$ cat src/rtl/dcache_pkg.sv
// Shared types and address-field helpers for the write-back data cache.
// Field widths derive from LINES / WORDS_PER_LINE so callers never hand-slice addresses.
package dcache_pkg;

    typedef enum logic [1:0] {
        IDLE,
        WRITEBACK,
        REFILL,
        FLUSH
    } state_t;

    function automatic int index_width(input int lines);
        return $clog2(lines);
    endfunction

    function automatic int woff_width(input int words_per_line);
        return $clog2(words_per_line);
    endfunction

    function automatic int tag_width(input int lines, input int words_per_line);
        return 32 - $clog2(lines) - $clog2(words_per_line) - 2;
    endfunction

    function automatic logic [31:0] addr_word(input logic [31:0] addr, input int woff_w);
        return (addr >> 2) & ((32'd1 << woff_w) - 32'd1);
    endfunction

    function automatic logic [31:0] addr_index(input logic [31:0] addr, input int woff_w,
                                               input int index_w);
        return (addr >> (2 + woff_w)) & ((32'd1 << index_w) - 32'd1);
    endfunction

    function automatic logic [31:0] addr_tag(input logic [31:0] addr, input int woff_w,
                                             input int index_w);
        return addr >> (2 + woff_w + index_w);
    endfunction

endpackage

$ cat src/rtl/dcache_line_store.sv
// Line storage for the data cache: valid/dirty bits (reset), tags and data words (not reset).
// One combinational read port and one byte-enabled write port share the same line index.
module dcache_line_store
    import dcache_pkg::*;
#(
    parameter int LINES          = 4,
    parameter int WORDS_PER_LINE = 4,
    localparam int INDEX_W       = index_width(LINES),
    localparam int WOFF_W        = woff_width(WORDS_PER_LINE),
    localparam int TAG_W         = tag_width(LINES, WORDS_PER_LINE)
) (
    input  logic               clk,
    input  logic               reset,
    input  logic [INDEX_W-1:0] idx,
    input  logic [WOFF_W-1:0]  rd_word,
    output logic [31:0]        rd_data,
    output logic               rd_valid,
    output logic               rd_dirty,
    output logic [TAG_W-1:0]   rd_tag,
    input  logic               wr_en,
    input  logic [WOFF_W-1:0]  wr_word,
    input  logic [31:0]        wr_data,
    input  logic [3:0]         wr_be,
    input  logic               meta_en,
    input  logic [TAG_W-1:0]   meta_tag,
    input  logic               meta_dirty
);

    logic [31:0]      data_mem [LINES][WORDS_PER_LINE];
    logic [TAG_W-1:0] tag_mem  [LINES];
    logic [LINES-1:0] valid;
    logic [LINES-1:0] dirty;

    assign rd_data  = data_mem[idx][rd_word];
    assign rd_valid = valid[idx];
    assign rd_dirty = dirty[idx];
    assign rd_tag   = tag_mem[idx];

    always_ff @(posedge clk) begin
        if (wr_en) begin
            for (int b = 0; b < 4; b++) begin
                if (wr_be[b]) begin
                    data_mem[idx][wr_word][b*8 +: 8] <= wr_data[b*8 +: 8];
                end
            end
        end
        if (meta_en) begin
            tag_mem[idx] <= meta_tag;
        end
    end

    // A metadata update always leaves the line valid; only reset invalidates.
    always_ff @(posedge clk or posedge reset) begin
        if (reset) begin
            valid <= '0;
            dirty <= '0;
        end else if (meta_en) begin
            valid[idx] <= 1'b1;
            dirty[idx] <= meta_dirty;
        end
    end

endmodule

$ cat src/rtl/data_cache_wb.sv
// Direct-mapped write-back, write-allocate data cache with explicit flush.
// Backing memory is driven one word per mem_ready handshake from the FSM state.
module data_cache_wb
    import dcache_pkg::*;
#(
    parameter int LINES          = 4,
    parameter int WORDS_PER_LINE = 4
) (
    input  logic        clk,
    input  logic        reset,
    input  logic        cpu_read_en,
    input  logic        cpu_write_en,
    input  logic [31:0] cpu_addr,
    input  logic [31:0] cpu_wdata,
    input  logic [3:0]  cpu_byte_en,
    input  logic        flush,
    output logic [31:0] cpu_rdata,
    output logic        cpu_stall,
    output logic        flush_done,
    output logic        mem_read_en,
    output logic        mem_write_en,
    output logic [31:0] mem_addr,
    output logic [31:0] mem_wdata,
    input  logic [31:0] mem_rdata,
    input  logic        mem_ready
);

    localparam int INDEX_W = index_width(LINES);
    localparam int WOFF_W  = woff_width(WORDS_PER_LINE);
    localparam int TAG_W   = tag_width(LINES, WORDS_PER_LINE);

    state_t             state;
    logic [WOFF_W-1:0]  word_cnt;
    logic [INDEX_W-1:0] line_ptr;

    logic [TAG_W-1:0]   req_tag;
    logic [INDEX_W-1:0] req_idx;
    logic [WOFF_W-1:0]  req_word;
    logic [INDEX_W-1:0] idx;
    logic [WOFF_W-1:0]  rd_word;
    logic [31:0]        rd_data;
    logic               rd_valid;
    logic               rd_dirty;
    logic [TAG_W-1:0]   rd_tag;
    logic               wr_en;
    logic [WOFF_W-1:0]  wr_word;
    logic [31:0]        wr_data;
    logic [3:0]         wr_be;
    logic               meta_en;
    logic [TAG_W-1:0]   meta_tag;
    logic               meta_dirty;
    logic               hit;
    logic               cpu_req;
    logic               victim_dirty;
    logic               word_last;
    logic               line_last;

    assign req_tag  = TAG_W'(addr_tag(cpu_addr, WOFF_W, INDEX_W));
    assign req_idx  = INDEX_W'(addr_index(cpu_addr, WOFF_W, INDEX_W));
    assign req_word = WOFF_W'(addr_word(cpu_addr, WOFF_W));

    // During FLUSH the arrays are walked by line_ptr; otherwise the live request selects the line.
    assign idx     = (state == FLUSH) ? line_ptr : req_idx;
    assign rd_word = (state == IDLE) ? req_word : word_cnt;

    assign hit          = rd_valid && (rd_tag == req_tag);
    assign cpu_req      = cpu_read_en || cpu_write_en;
    assign victim_dirty = rd_valid && rd_dirty;
    assign word_last    = (word_cnt == WOFF_W'(WORDS_PER_LINE - 1));
    assign line_last    = (line_ptr == INDEX_W'(LINES - 1));

    assign cpu_stall = (state != IDLE) || flush || (cpu_req && !hit);
    assign cpu_rdata = (state == IDLE && cpu_read_en && hit && !flush) ? rd_data : 32'h0;

    dcache_line_store #(
        .LINES          (LINES),
        .WORDS_PER_LINE (WORDS_PER_LINE)
    ) u_store (
        .clk        (clk),
        .reset      (reset),
        .idx        (idx),
        .rd_word    (rd_word),
        .rd_data    (rd_data),
        .rd_valid   (rd_valid),
        .rd_dirty   (rd_dirty),
        .rd_tag     (rd_tag),
        .wr_en      (wr_en),
        .wr_word    (wr_word),
        .wr_data    (wr_data),
        .wr_be      (wr_be),
        .meta_en    (meta_en),
        .meta_tag   (meta_tag),
        .meta_dirty (meta_dirty)
    );

    always_comb begin
        wr_en        = 1'b0;
        wr_word      = req_word;
        wr_data      = cpu_wdata;
        wr_be        = cpu_byte_en;
        meta_en      = 1'b0;
        meta_tag     = rd_tag;
        meta_dirty   = 1'b0;
        mem_read_en  = 1'b0;
        mem_write_en = 1'b0;
        mem_addr     = 32'h0;
        mem_wdata    = 32'h0;
        case (state)
            IDLE: begin
                if (cpu_write_en && hit && !flush) begin
                    wr_en      = 1'b1;
                    meta_en    = 1'b1;
                    meta_dirty = 1'b1;
                end
            end
            WRITEBACK: begin
                mem_write_en = 1'b1;
                mem_addr     = {rd_tag, req_idx, word_cnt, 2'b00};
                mem_wdata    = rd_data;
                meta_en      = mem_ready && word_last;
            end
            REFILL: begin
                mem_read_en = 1'b1;
                mem_addr    = {req_tag, req_idx, word_cnt, 2'b00};
                if (mem_ready) begin
                    wr_en    = 1'b1;
                    wr_word  = word_cnt;
                    wr_data  = mem_rdata;
                    wr_be    = 4'hF;
                    meta_en  = word_last;
                    meta_tag = req_tag;
                end
            end
            FLUSH: begin
                if (victim_dirty) begin
                    mem_write_en = 1'b1;
                    mem_addr     = {rd_tag, line_ptr, word_cnt, 2'b00};
                    mem_wdata    = rd_data;
                    meta_en      = mem_ready && word_last;
                end
            end
            default: ;
        endcase
    end

    always_ff @(posedge clk or posedge reset) begin
        if (reset) begin
            state      <= IDLE;
            word_cnt   <= '0;
            line_ptr   <= '0;
            flush_done <= 1'b0;
        end else begin
            flush_done <= 1'b0;
            case (state)
                IDLE: begin
                    if (flush) begin
                        state    <= FLUSH;
                        line_ptr <= '0;
                        word_cnt <= '0;
                    end else if (cpu_req && !hit) begin
                        word_cnt <= '0;
                        state    <= victim_dirty ? WRITEBACK : REFILL;
                    end
                end
                WRITEBACK: begin
                    if (mem_ready) begin
                        word_cnt <= word_cnt + 1'b1;
                        if (word_last) state <= REFILL;
                    end
                end
                REFILL: begin
                    if (mem_ready) begin
                        word_cnt <= word_cnt + 1'b1;
                        if (word_last) state <= IDLE;
                    end
                end
                FLUSH: begin
                    // Clean or invalid lines cost one cycle; dirty lines advance after their last word.
                    if (!victim_dirty || (mem_ready && word_last)) begin
                        word_cnt <= '0;
                        if (line_last) begin
                            state      <= IDLE;
                            flush_done <= 1'b1;
                        end else begin
                            line_ptr <= line_ptr + 1'b1;
                        end
                    end else if (mem_ready) begin
                        word_cnt <= word_cnt + 1'b1;
                    end
                end
                default: state <= IDLE;
            endcase
        end
    end

endmodule

$ cat config.mk
export PLATFORM = ihp-sg13g2
export DESIGN_NAME = data_cache_wb
export DESIGN_NICKNAME = d
export VERILOG_FILES = /design/src/rtl/dcache_pkg.sv /design/src/rtl/dcache_line_store.sv /design/src/rtl/data_cache_wb.sv
export SDC_FILE = /design/constraint.sdc
export NUM_CORES = 1
export LEC_CHECK = 0
export BUFFER_PORTS_ARGS = -buffer_cell sg13g2_buf_2
export CAP_MARGIN = 20
export CORE_MARGIN = 20
export CORE_UTILIZATION = 45
export CTS_CLUSTER_DIAMETER = 100
export CTS_CLUSTER_SIZE = 5
export DETAILED_ROUTE_END_ITERATION = 10
export GPL_ROUTABILITY_DRIVEN = 1
export PLACE_DENSITY_LB_ADDON = 0.1
export SYNTH_ARGS = -nofsm -noshare
export SYNTH_HDL_FRONTEND = slang
export SYNTH_SLANG_ARGS = --single-unit
$ cat constraint.sdc
create_clock -name clk -period 2.6 [get_ports clk]
set_input_delay 0.52 -clock clk [delete_from_list [all_inputs] [get_ports clk]]
set_output_delay 0.52 -clock clk [all_outputs]
set_load 0.05 [all_outputs]
# Word-level counts from Yosys, hierarchy flattened
# Memories as Yosys holds them, arrays and structs flattened.
# Cells that the tools add are included.
[totals]
regBits = 15
in_bits = 106
mem_bits_rw = 616
elab_cells = 904
n_memories = 2
output_inout_bits = 100
[classes]
mux = 463
reduce_logical = 24
addsub = 2
bitwise_logic = 387
n_eq_ne = 15
magnitude_cmp = 5
[mem_list]
columns = ["memory", "depth", "width", "read_ports", "rd_clocked_by_memory_dff", "wr", "line_no", "text"]
rows = [
  ["u_store.data_mem", 4, 128, 1, 0, 1, "dcache_line_store.sv:29", "logic [31:0] data_mem [LINES][WORDS_PER_LINE];"],
  ["u_store.tag_mem", 4, 26, 1, 0, 1, "dcache_line_store.sv:30", "logic [TAG_W-1:0] tag_mem [LINES];"],
]
[ops]
columns = ["op", "n"]
rows = [
  ["$mux 128", 4],
  ["$mux 1", 407],
  ["$or 1x1->1", 384],
  ["$demux 32 s2", 4],
  ["$mux 32", 8],
  ["$pmux 32 s3", 1],
  ["$bmux 32 s2", 1],
  ["$pmux 32 s2", 1],
  ["$mux 26", 2],
  ["$mux 2", 20],
  ["$eq 26x26->1", 1],
  ["$mux 24", 1],
  ["$mux 16", 1],
  ["$ne 2x2->1 const B", 7],
  ["$logic_and 1x1->1", 11],
  ["$eq 2x2->1 const B", 4],
  ["$mux 4", 2],
  ["$mux 8", 1],
  ["$pmux 2 s4", 1],
  ["$reduce_and 7->1", 1],
  ["$ge 3x3->1 const B", 2],
  ["$not 2->3", 2],
  ["$pmux 2 s3", 1],
  ["$add 2x1->2 const B", 2],
  ["other kinds (19)", 27],
]

# Depth between registers and ports, before layout
# Gate-level depths: netlist (run 1).
[depth]
depth_word = 14
mapped_depth = 18
mapped_depth_nobuf = 10

# By module
# A second synthesis (run 1) with hierarchy kept.
[unflattened]
hier_cells = 2213
area_unflattened_um2 = 57317.2
[by_module_without_submodules]
columns = ["mod", "seq_area_each_um2", "n_inst", "area_per_inst_um2", "cells_each"]
rows = [
  ["dcache_line_store", 30569.0, 1, 53382.9, 1890],
  ["data_cache_wb", 342.9, 1, 3934.3, 323],
]

# Worst setup path after synthesis (run 1)
# No wires, ideal clock.
[synth_timing]
path_type = "input port to output port"
startpoint = "in cpu_addr[5]"
endpoint = "out cpu_rdata[10]"
path_stages = 15
path_slack_ns = -0.278
required_time_ns = 2.080
arrival_time_ns = 2.358
path_buffers = 6
path_cell_list = "buf_2 -> nor2b_1 -> mux2_1 -> buf_8 -> buf_16 -> a22oi_1 -> a21o_1 -> nand4_1 -> nor4_1 -> buf_2 -> nand4_1 -> or2_1 -> buf_4 -> buf_8 -> nor2_1"
[synth_via]
elab_chain_cells = 7
elab_cells_between_ends = 13
cone_classes = "eq/ne: 1; mux: 7; reduce/logical: 3; memory: 2"
[synth_rtl]
columns = ["element", "line_no", "text"]
rows = [
  ["from (decl)", "data_cache_wb.sv:13", "input logic [31:0] cpu_addr,"],
  ["$mux 2 (*)", "data_cache_wb.sv:63", "assign idx = (state == FLUSH) ? line_ptr : req_idx;"],
  ["$mem_v2 4x26 or $bmux 1 s2 (tied branches)", "-", ""],
  ["$eq 26x26->1 or $mux 1 (tied branches)", "data_cache_wb.sv:66, dcache_line_store.sv:35", ""],
  ["$logic_and 1x1->1", "data_cache_wb.sv:66", "assign hit = rd_valid && (rd_tag == req_tag);"],
  ["$logic_and 1x1->1 (2 in series)", "data_cache_wb.sv:73", "assign cpu_rdata = (state == IDLE && cpu_read_en && hit && !flush) ? rd_data : 32'h0;"],
  ["$mux 32 (*)", "data_cache_wb.sv:73", ""],
  ["to (decl)", "data_cache_wb.sv:17", "output logic [31:0] cpu_rdata,"],
]
# Mark *: on every way between the ends. The rest lies on a longest branch, timed or not. The select of a mux whose other input is x is not followed.

# Worst setup path after layout (run 1)
[layout_timing]
startpoint = "in cpu_addr[4]"
endpoint = "out cpu_rdata[23]"
# Same word-level chain as after synthesis.

==> metrics, run 1 <==
status finished with violations; failing checks fanout limit, setup timing; area post-placement 93500 µm²; Leak around 5700 nW; DP Worst Slack -828 ps; Root Buffer buf_16; Finished Cell Area about 100000 µm²; RSZ-0062 raised after global routing true; drt first pass iters 5; dpl hpwl ~190000 µm; die area 222000 µm²; Worst Path Arrival 2700 ps; starting density of the core between 40 and 50%; via count about 50000; first-pass GRT wire length 364000 µm; Distinct cells, synth 33; Crit Path Class in2out; Max VDD drop 13.4 mV; clk sinks approximately 630; mapped cell area 83600 µm²; worst-path fanout max 8; max-slew violation count 0; routability cong. approximately 0.53; startpoint types input pin; Metal3 WL 110000 µm; share of post-route cells with drive strength above 1 about an eighth; # port buffers around 200; Buf+Inv Stages, Crit Path 10; Routed wire per std cell 34.9 µm; ANT cells 0; initial antenna violation count 1; clock insertion delay at the later pin of the skew report 410 ps; final hold violations 0; die extent in y 471 µm; Die Span X between 400 and 500 µm; Slew @ Worst Pin 539 ps; Metal4 WL 18000 µm; largest net degree at the start of global routing 17; GRT Residual Overflow 0; crit-path cells buf_2 > buf_1 > nand2_1 > o21ai_1 > buf_8 > buf_1 > buf_8 > buf_8 > buf_1 > a22oi_1 > and2_1 > xnor2_1 > nor3_2 > nand4_1 > or2_2 > buf_16 > buf_4 > nor2_2 > buf_8; Worst Setup Slack, final -618 ps; number of max-fanout violations in the final report 1; well tap count 0; crit share post-route 124%; overall routing resource usage about 14%; highest clock rate 311 MHz; DRC violation count after routing 0; row cnt 113; fill cell count between 10000 and 15000; Hold/Removal Path Class reg2reg; Max Clock Skew 11.8 ps; crit-path most repeated cell buf_8; cell family with the largest share of critical-path delay buffers and inverters; CTS H-Tree Depth 5; Setup crit end kind output port; IO Pins 206; DRT iter0 DRCs 3913; number of synthesized register bits 631; fin cells 7203; vias in the first global route 46473; area grow syn2layout 24.6%; dpl cells 6976; Synth Area per Inst about 15 µm²; Seq/Total Area, Yosys 37.0%; CP required 2080 ps; # nets final 7308; CTS max path bufs 4; total CTS buffers 176; synth warn 1; Post-Route WL 251000 µm; core area around 180000 µm²; hold slack about 280 ps; Worst-path clk slew ~20 ps; CP max stage delay 220 ps; Final Util 56.6%; CTS tree done; Final Critical Period 3220 ps; final setup vio count ~480; max-cap violations 0; CP max-delay cell or2_2; Gate Count Post-Synth 5655; detailed-route vias per instance around 6.9; Metal2 Wirelength 123000 µm; main flop type after synthesis dfrbpq_1; Antenna Nets Post-Route 0; PwrDens between 300 and 400 nW/µm²; Rel. slew slack 78.5%
layer usage:
metal   GRT usage (%)  up-vias  part of all wire, %
Metal2           34.7    23517                   49
Metal3           22.3     2137                   44
Metal4          0.924       18                  7.2
Metal5              0        -                0.069
Metal1              -    23738                    -
per-stage QoR:
| stage | setup TNS [ps] | power [W] |
|---|---|---|
| floorplan | -4480 | 0.0212 |
| global placement | -260630 | 0.0257 |
| detailed placement | -323300 | 0.0259 |
| CTS | -41730 | 0.0403 |
| global route | -181070 | 0.0423 |
| finish | -52590 | 0.0407 |
synth_stat cells (6+ instances only):
master       n  area [µm²]
buf_16      43        1950
nand3_1   1080        9800
nor3_1       8        72.6
a21o_1      21         267
a221oi_1   512        7430
a21oi_1    147        1330
nor4_1       7        76.2
nand3b_1   513        6520
nor2b_1    518        4700
inv_1       12        65.3
or2_1       14         127
buf_1      551        4000
buf_8       78        1840
dfrbpq_1   631       30900
nor2_1     627        4550
and3_1       7        88.9
mux2_1     142        2580
nand2b_1     7        63.5
nand4_1     12         131
and4_1       6        87.1
buf_4       37         537
buf_2       65         590
o21ai_1     73         662
nand2_1    173        1260
a22oi_1    322        3490
and2_1      39         354
cell type report:
class	instances	area, µm²	share of cell area (%)
inverters	13	72.6	0.0697
flip-flops and latches	631	30900	29.7
multi-input cells	4235	44000	42.3
repair buffers	1527	16600	15.9
clock inverters	1	5.44	0.00523
clock buffers	178	8050	7.73
tie cells	618	4490	4.31
final timing paths:
path                                   from                      end  slack [ps]  cells after the start
setup / recovery                cpu_addr[4]            cpu_rdata[23]        -620                     19
hold / removal             u_store.valid[2]         u_store.valid[2]         280                      1
setup reg to reg                   state[0]  u_store.data_mem[2][48]        -100                     21
hold reg to reg            u_store.valid[2]         u_store.valid[2]         280                      1
max in group asynchronous             reset         u_store.valid[2]        1710                      4
min in group asynchronous             reset              line_ptr[1]         370                      2
power breakdown:
group / switching [W] / internal (W)
Sequential: 0.000497 / 0.0133
Combinational: 0.00799 / 0.00493
Clock: 0.00410 / 0.00991
Total: 0.0126 / 0.0281
repair_timing:
item | in CTS | in global routing
hold buffers | 0 | 0
setup endpoints to repair | 569 | 656
gates cloned | 0 | 0
setup buffers | 58 | 10
pin swaps | 27 | 30
resized for setup | 260 | 125
layout by cell type, fill, tap and decap left out, types with 140 or more instances in the layout:
master	n
nand3_1	1080
a22oi_1	322
nor2_1	565
buf_2	313
buf_1	861
buf_16	202
buf_4	153
a221oi_1	512
a21oi_1	140
nand2_1	170
buf_8	176
nand3b_1	513
tiehi	616
nor2b_1	516
dfrbpq_1	628
flip-flops by register name (all words and copies together), names as in the netlist:
| register | flops |
|---|---|
| flush_done | 1 |
| line_ptr | 2 |
| state | 2 |
| u_store.data_mem | 512 |
| u_store.dirty | 4 |
| u_store.tag_mem | 104 |
| u_store.valid | 4 |
| word_cnt | 2 |
logic make-up after synthesis:
family / share of synthesized area [%]
AOI/OAI and AO/OA: 15.8
xor gates and xnor gates: 0.0521
other: 0.0174
DFF: 37.0
buffers and inverters: 10.8
and+or+nand+nor: 33.3
muxes: 3.08
No activity file was read; power rests on OpenSTA's default activity.
==> run 2: changes to the inputs <==
BUFFER_PORTS_ARGS = not set   (was -buffer_cell sg13g2_buf_2)
DONT_BUFFER_PORTS = 1   (was not set)
MAX_ROUTING_LAYER = Metal4   (was not set)
==> run 2 against run 1 <==
Effect of this change:
- the run still ends with fanout limit, setup timing unresolved
- routed wire length is 2.2% lower
- total power increased by 0.47%
- count of clock-buffer cells in the layout is 1 lower
- die area stayed put
- final area down 0.86%
- sequential share of layout area up 0.26 points
- final cell count decreased by 2.3%
- clock power hardly changed
- setup slack improved by 56 ps
- non-clock buffer count decreased by 169
- hold slack lost 28 ps
- critical path type is now reg2out
- largest cell class unchanged
==> metrics, run 2 (synthesis gave the netlist of run 1 again) <==
most common cell after layout, fill and taps aside nand3_1 (unchanged); Die Span X 471 µm (unchanged); Crit Path Class reg2out (was in2out); PwrDens 396 nW/µm² (was 391 nW/µm²); clk sinks 631 (unchanged); GRT Residual Overflow 0 (unchanged); CTS H-Tree Depth 5 (unchanged); via count 48405 (was 49410); Top Registers u_store.data_mem x512, u_store.tag_mem x104 (unchanged); status finished with violations (unchanged); Slew @ Worst Pin 571 ps (was 539 ps); starting density of the core 45.5% (unchanged); final hold violations 0 (unchanged); detailed-route vias per instance 6.88 (was 6.86); # port buffers 0 (was 201); vias in the first global route 46097 (was 46473); fill cell count 10080 (was 10185); CP required 2080 ps (about the same); ANT cells 0 (unchanged); max reg flops 512 (unchanged); Root Buffer buf_16 (unchanged); number of max-fanout violations in the final report 1 (unchanged); first-pass GRT wire length 358000 µm (was 364000 µm); RSZ-0062 raised after global routing true (unchanged); initial antenna violation count 0 (was 1); DRC violation count after routing 0 (unchanged); Antenna Nets Post-Route 0 (unchanged); Rel. slew slack 77.2% (was 78.5%); CP max-delay cell dfrbpq_2 (was or2_2); Worst Setup Slack, final -561 ps (was -618 ps); # nets final 7139 (was 7308); crit share post-route 122% (was 124%); area grow syn2layout 23.5% (was 24.6%); max-cap violations 0 (unchanged); drt first pass iters 5 (unchanged); CTS max path bufs 4 (unchanged); DRT iter0 DRCs 3910 (was 3913); max-slew violation count 0 (unchanged); CP max stage delay 200 ps (was 220 ps); row cnt 113 (unchanged); Hold/Removal Path Class in2reg (was reg2reg); core area 184000 µm² (unchanged); Biggest register u_store.data_mem (unchanged); commonest non-fill, non-tap cells in the layout nand3_1, buf_1, dfrbpq_1 (unchanged); final setup vio count 94 (was 479); Routed wire per std cell 34.9 µm (about the same); hold_buf cts 0 (unchanged); dpl hpwl 185000 µm (was 191000 µm); total CTS buffers 176 (unchanged); Post-Route WL 246000 µm (was 251000 µm); area post-placement 93200 µm² (was 93500 µm²); Worst Path Arrival 2640 ps (was 2700 ps); overall routing resource usage 19.1% (was 14.2%); Setup crit end kind output port (unchanged); Pwr Total 0.0409 W (was 0.0407 W); Max VDD drop 17.8 mV (was 13.4 mV); well tap count 0 (unchanged); routability cong. 0.675 (was 0.534); startpoint types flip-flop (was input pin); share of post-route cells with drive strength above 1 12.6% (was 13.2%); die area 222000 µm² (unchanged); Leak 5790 nW (was 5710 nW); flop-to-flop setup slack -440 ps (was -100 ps); clock insertion delay at the later pin of the skew report 410 ps (about the same); Final Critical Period 3160 ps (was 3220 ps); crit-path most repeated cell buf_1 (was buf_8); Worst-path clk slew 20 ps (about the same); die extent in y 471 µm (unchanged); Max Clock Skew 18.1 ps (was 11.8 ps); IO Pins 206 (unchanged); CTS tree done (unchanged); Finished Cell Area 103000 µm² (was 104000 µm²); highest clock rate 316 MHz (was 311 MHz); worst-path fanout max 6 (was 8); failing checks fanout limit, setup timing (unchanged); largest net degree at the start of global routing 130 (was 17); FF/Latch Area 30900 µm² (about the same); Multi-input gate area 44000 µm² (about the same)
## run 2: cell types whose count changed in the layout (fill, tap and decap cells not counted), moves of 3 or more
cell	change
buf_1	-99
buf_2	-95
buf_4	-14
buf_8	+39
mux2_1	-5
mux2_2	+5
nor2_1	-3
nor2_2	+3
or2_1	+6
or2_2	-6
## run 2: critical path: cells and delay by family (launching register included)
family	cells	cell delay [ps]
AOI/OAI and AO/OA	3	340
buffers and inverters	20	1500
and+or+nand+nor	2	210
DFF	1	200
## run 2: final cells by class
| cell class | count | area share (%) |
|---|---|---|
| multi-input cells | 4235 | 42.7 |
| flip-flops and latches | 631 | 29.9 |
| repair buffers | 1358 | 15.2 |
| clock buffers | 177 | 7.78 |
| tie cells | 618 | 4.34 |
| inverters | 13 | 0.0703 |
| clock inverters | 3 | 0.0176 |
## run 2: worst paths after layout
path,start,end,cells after the start
setup / recovery,state[1],mem_addr[6],25
hold / removal,flush,state[0],2
setup reg to reg,state[0],word_cnt[0],30
hold reg to reg,u_store.valid[3],u_store.valid[3],1
max in group asynchronous,reset,u_store.valid[3],3
min in group asynchronous,reset,state[0],1
## run 2: per-layer routing
metal	GRT usage (%)	wire length [µm]
Metal2	33.1	119000
Metal3	22.3	110000
Metal4	1.05	17100
Metal5	-	0
## run 2: report_power, final
part / switching, W / internal [W] / total [W]
combinational: 0.00789 / 0.00526 / 0.0132
clock: 0.00409 / 0.00989 / 0.0140
sequential: 0.000495 / 0.0133 / 0.0138
total: 0.0125 / 0.0284 / 0.0409
## run 2: what timing repair did
action,in CTS,in global routing
gates cloned,0,0
gates resized for setup,135,167
pin swaps,23,50
setup endpoints to repair,544,598
setup buffers,43,34
## run 2: metrics by stage
step	setup TNS (ps)	setup slack (ps)	hold WS, ps	util [%]	instances
2_1_floorplan	-4480	-150	263	-	6271
3_3_place_gp	-162920	-475	276	50.6	6784
3_5_place_dp	-175910	-532	286	50.7	6791
4_1_cts	-35610	-646	148	55.5	7011
5_1_grt	-96860	-865	127	56.1	7035
6_report	-22480	-561	253	56.1	7035
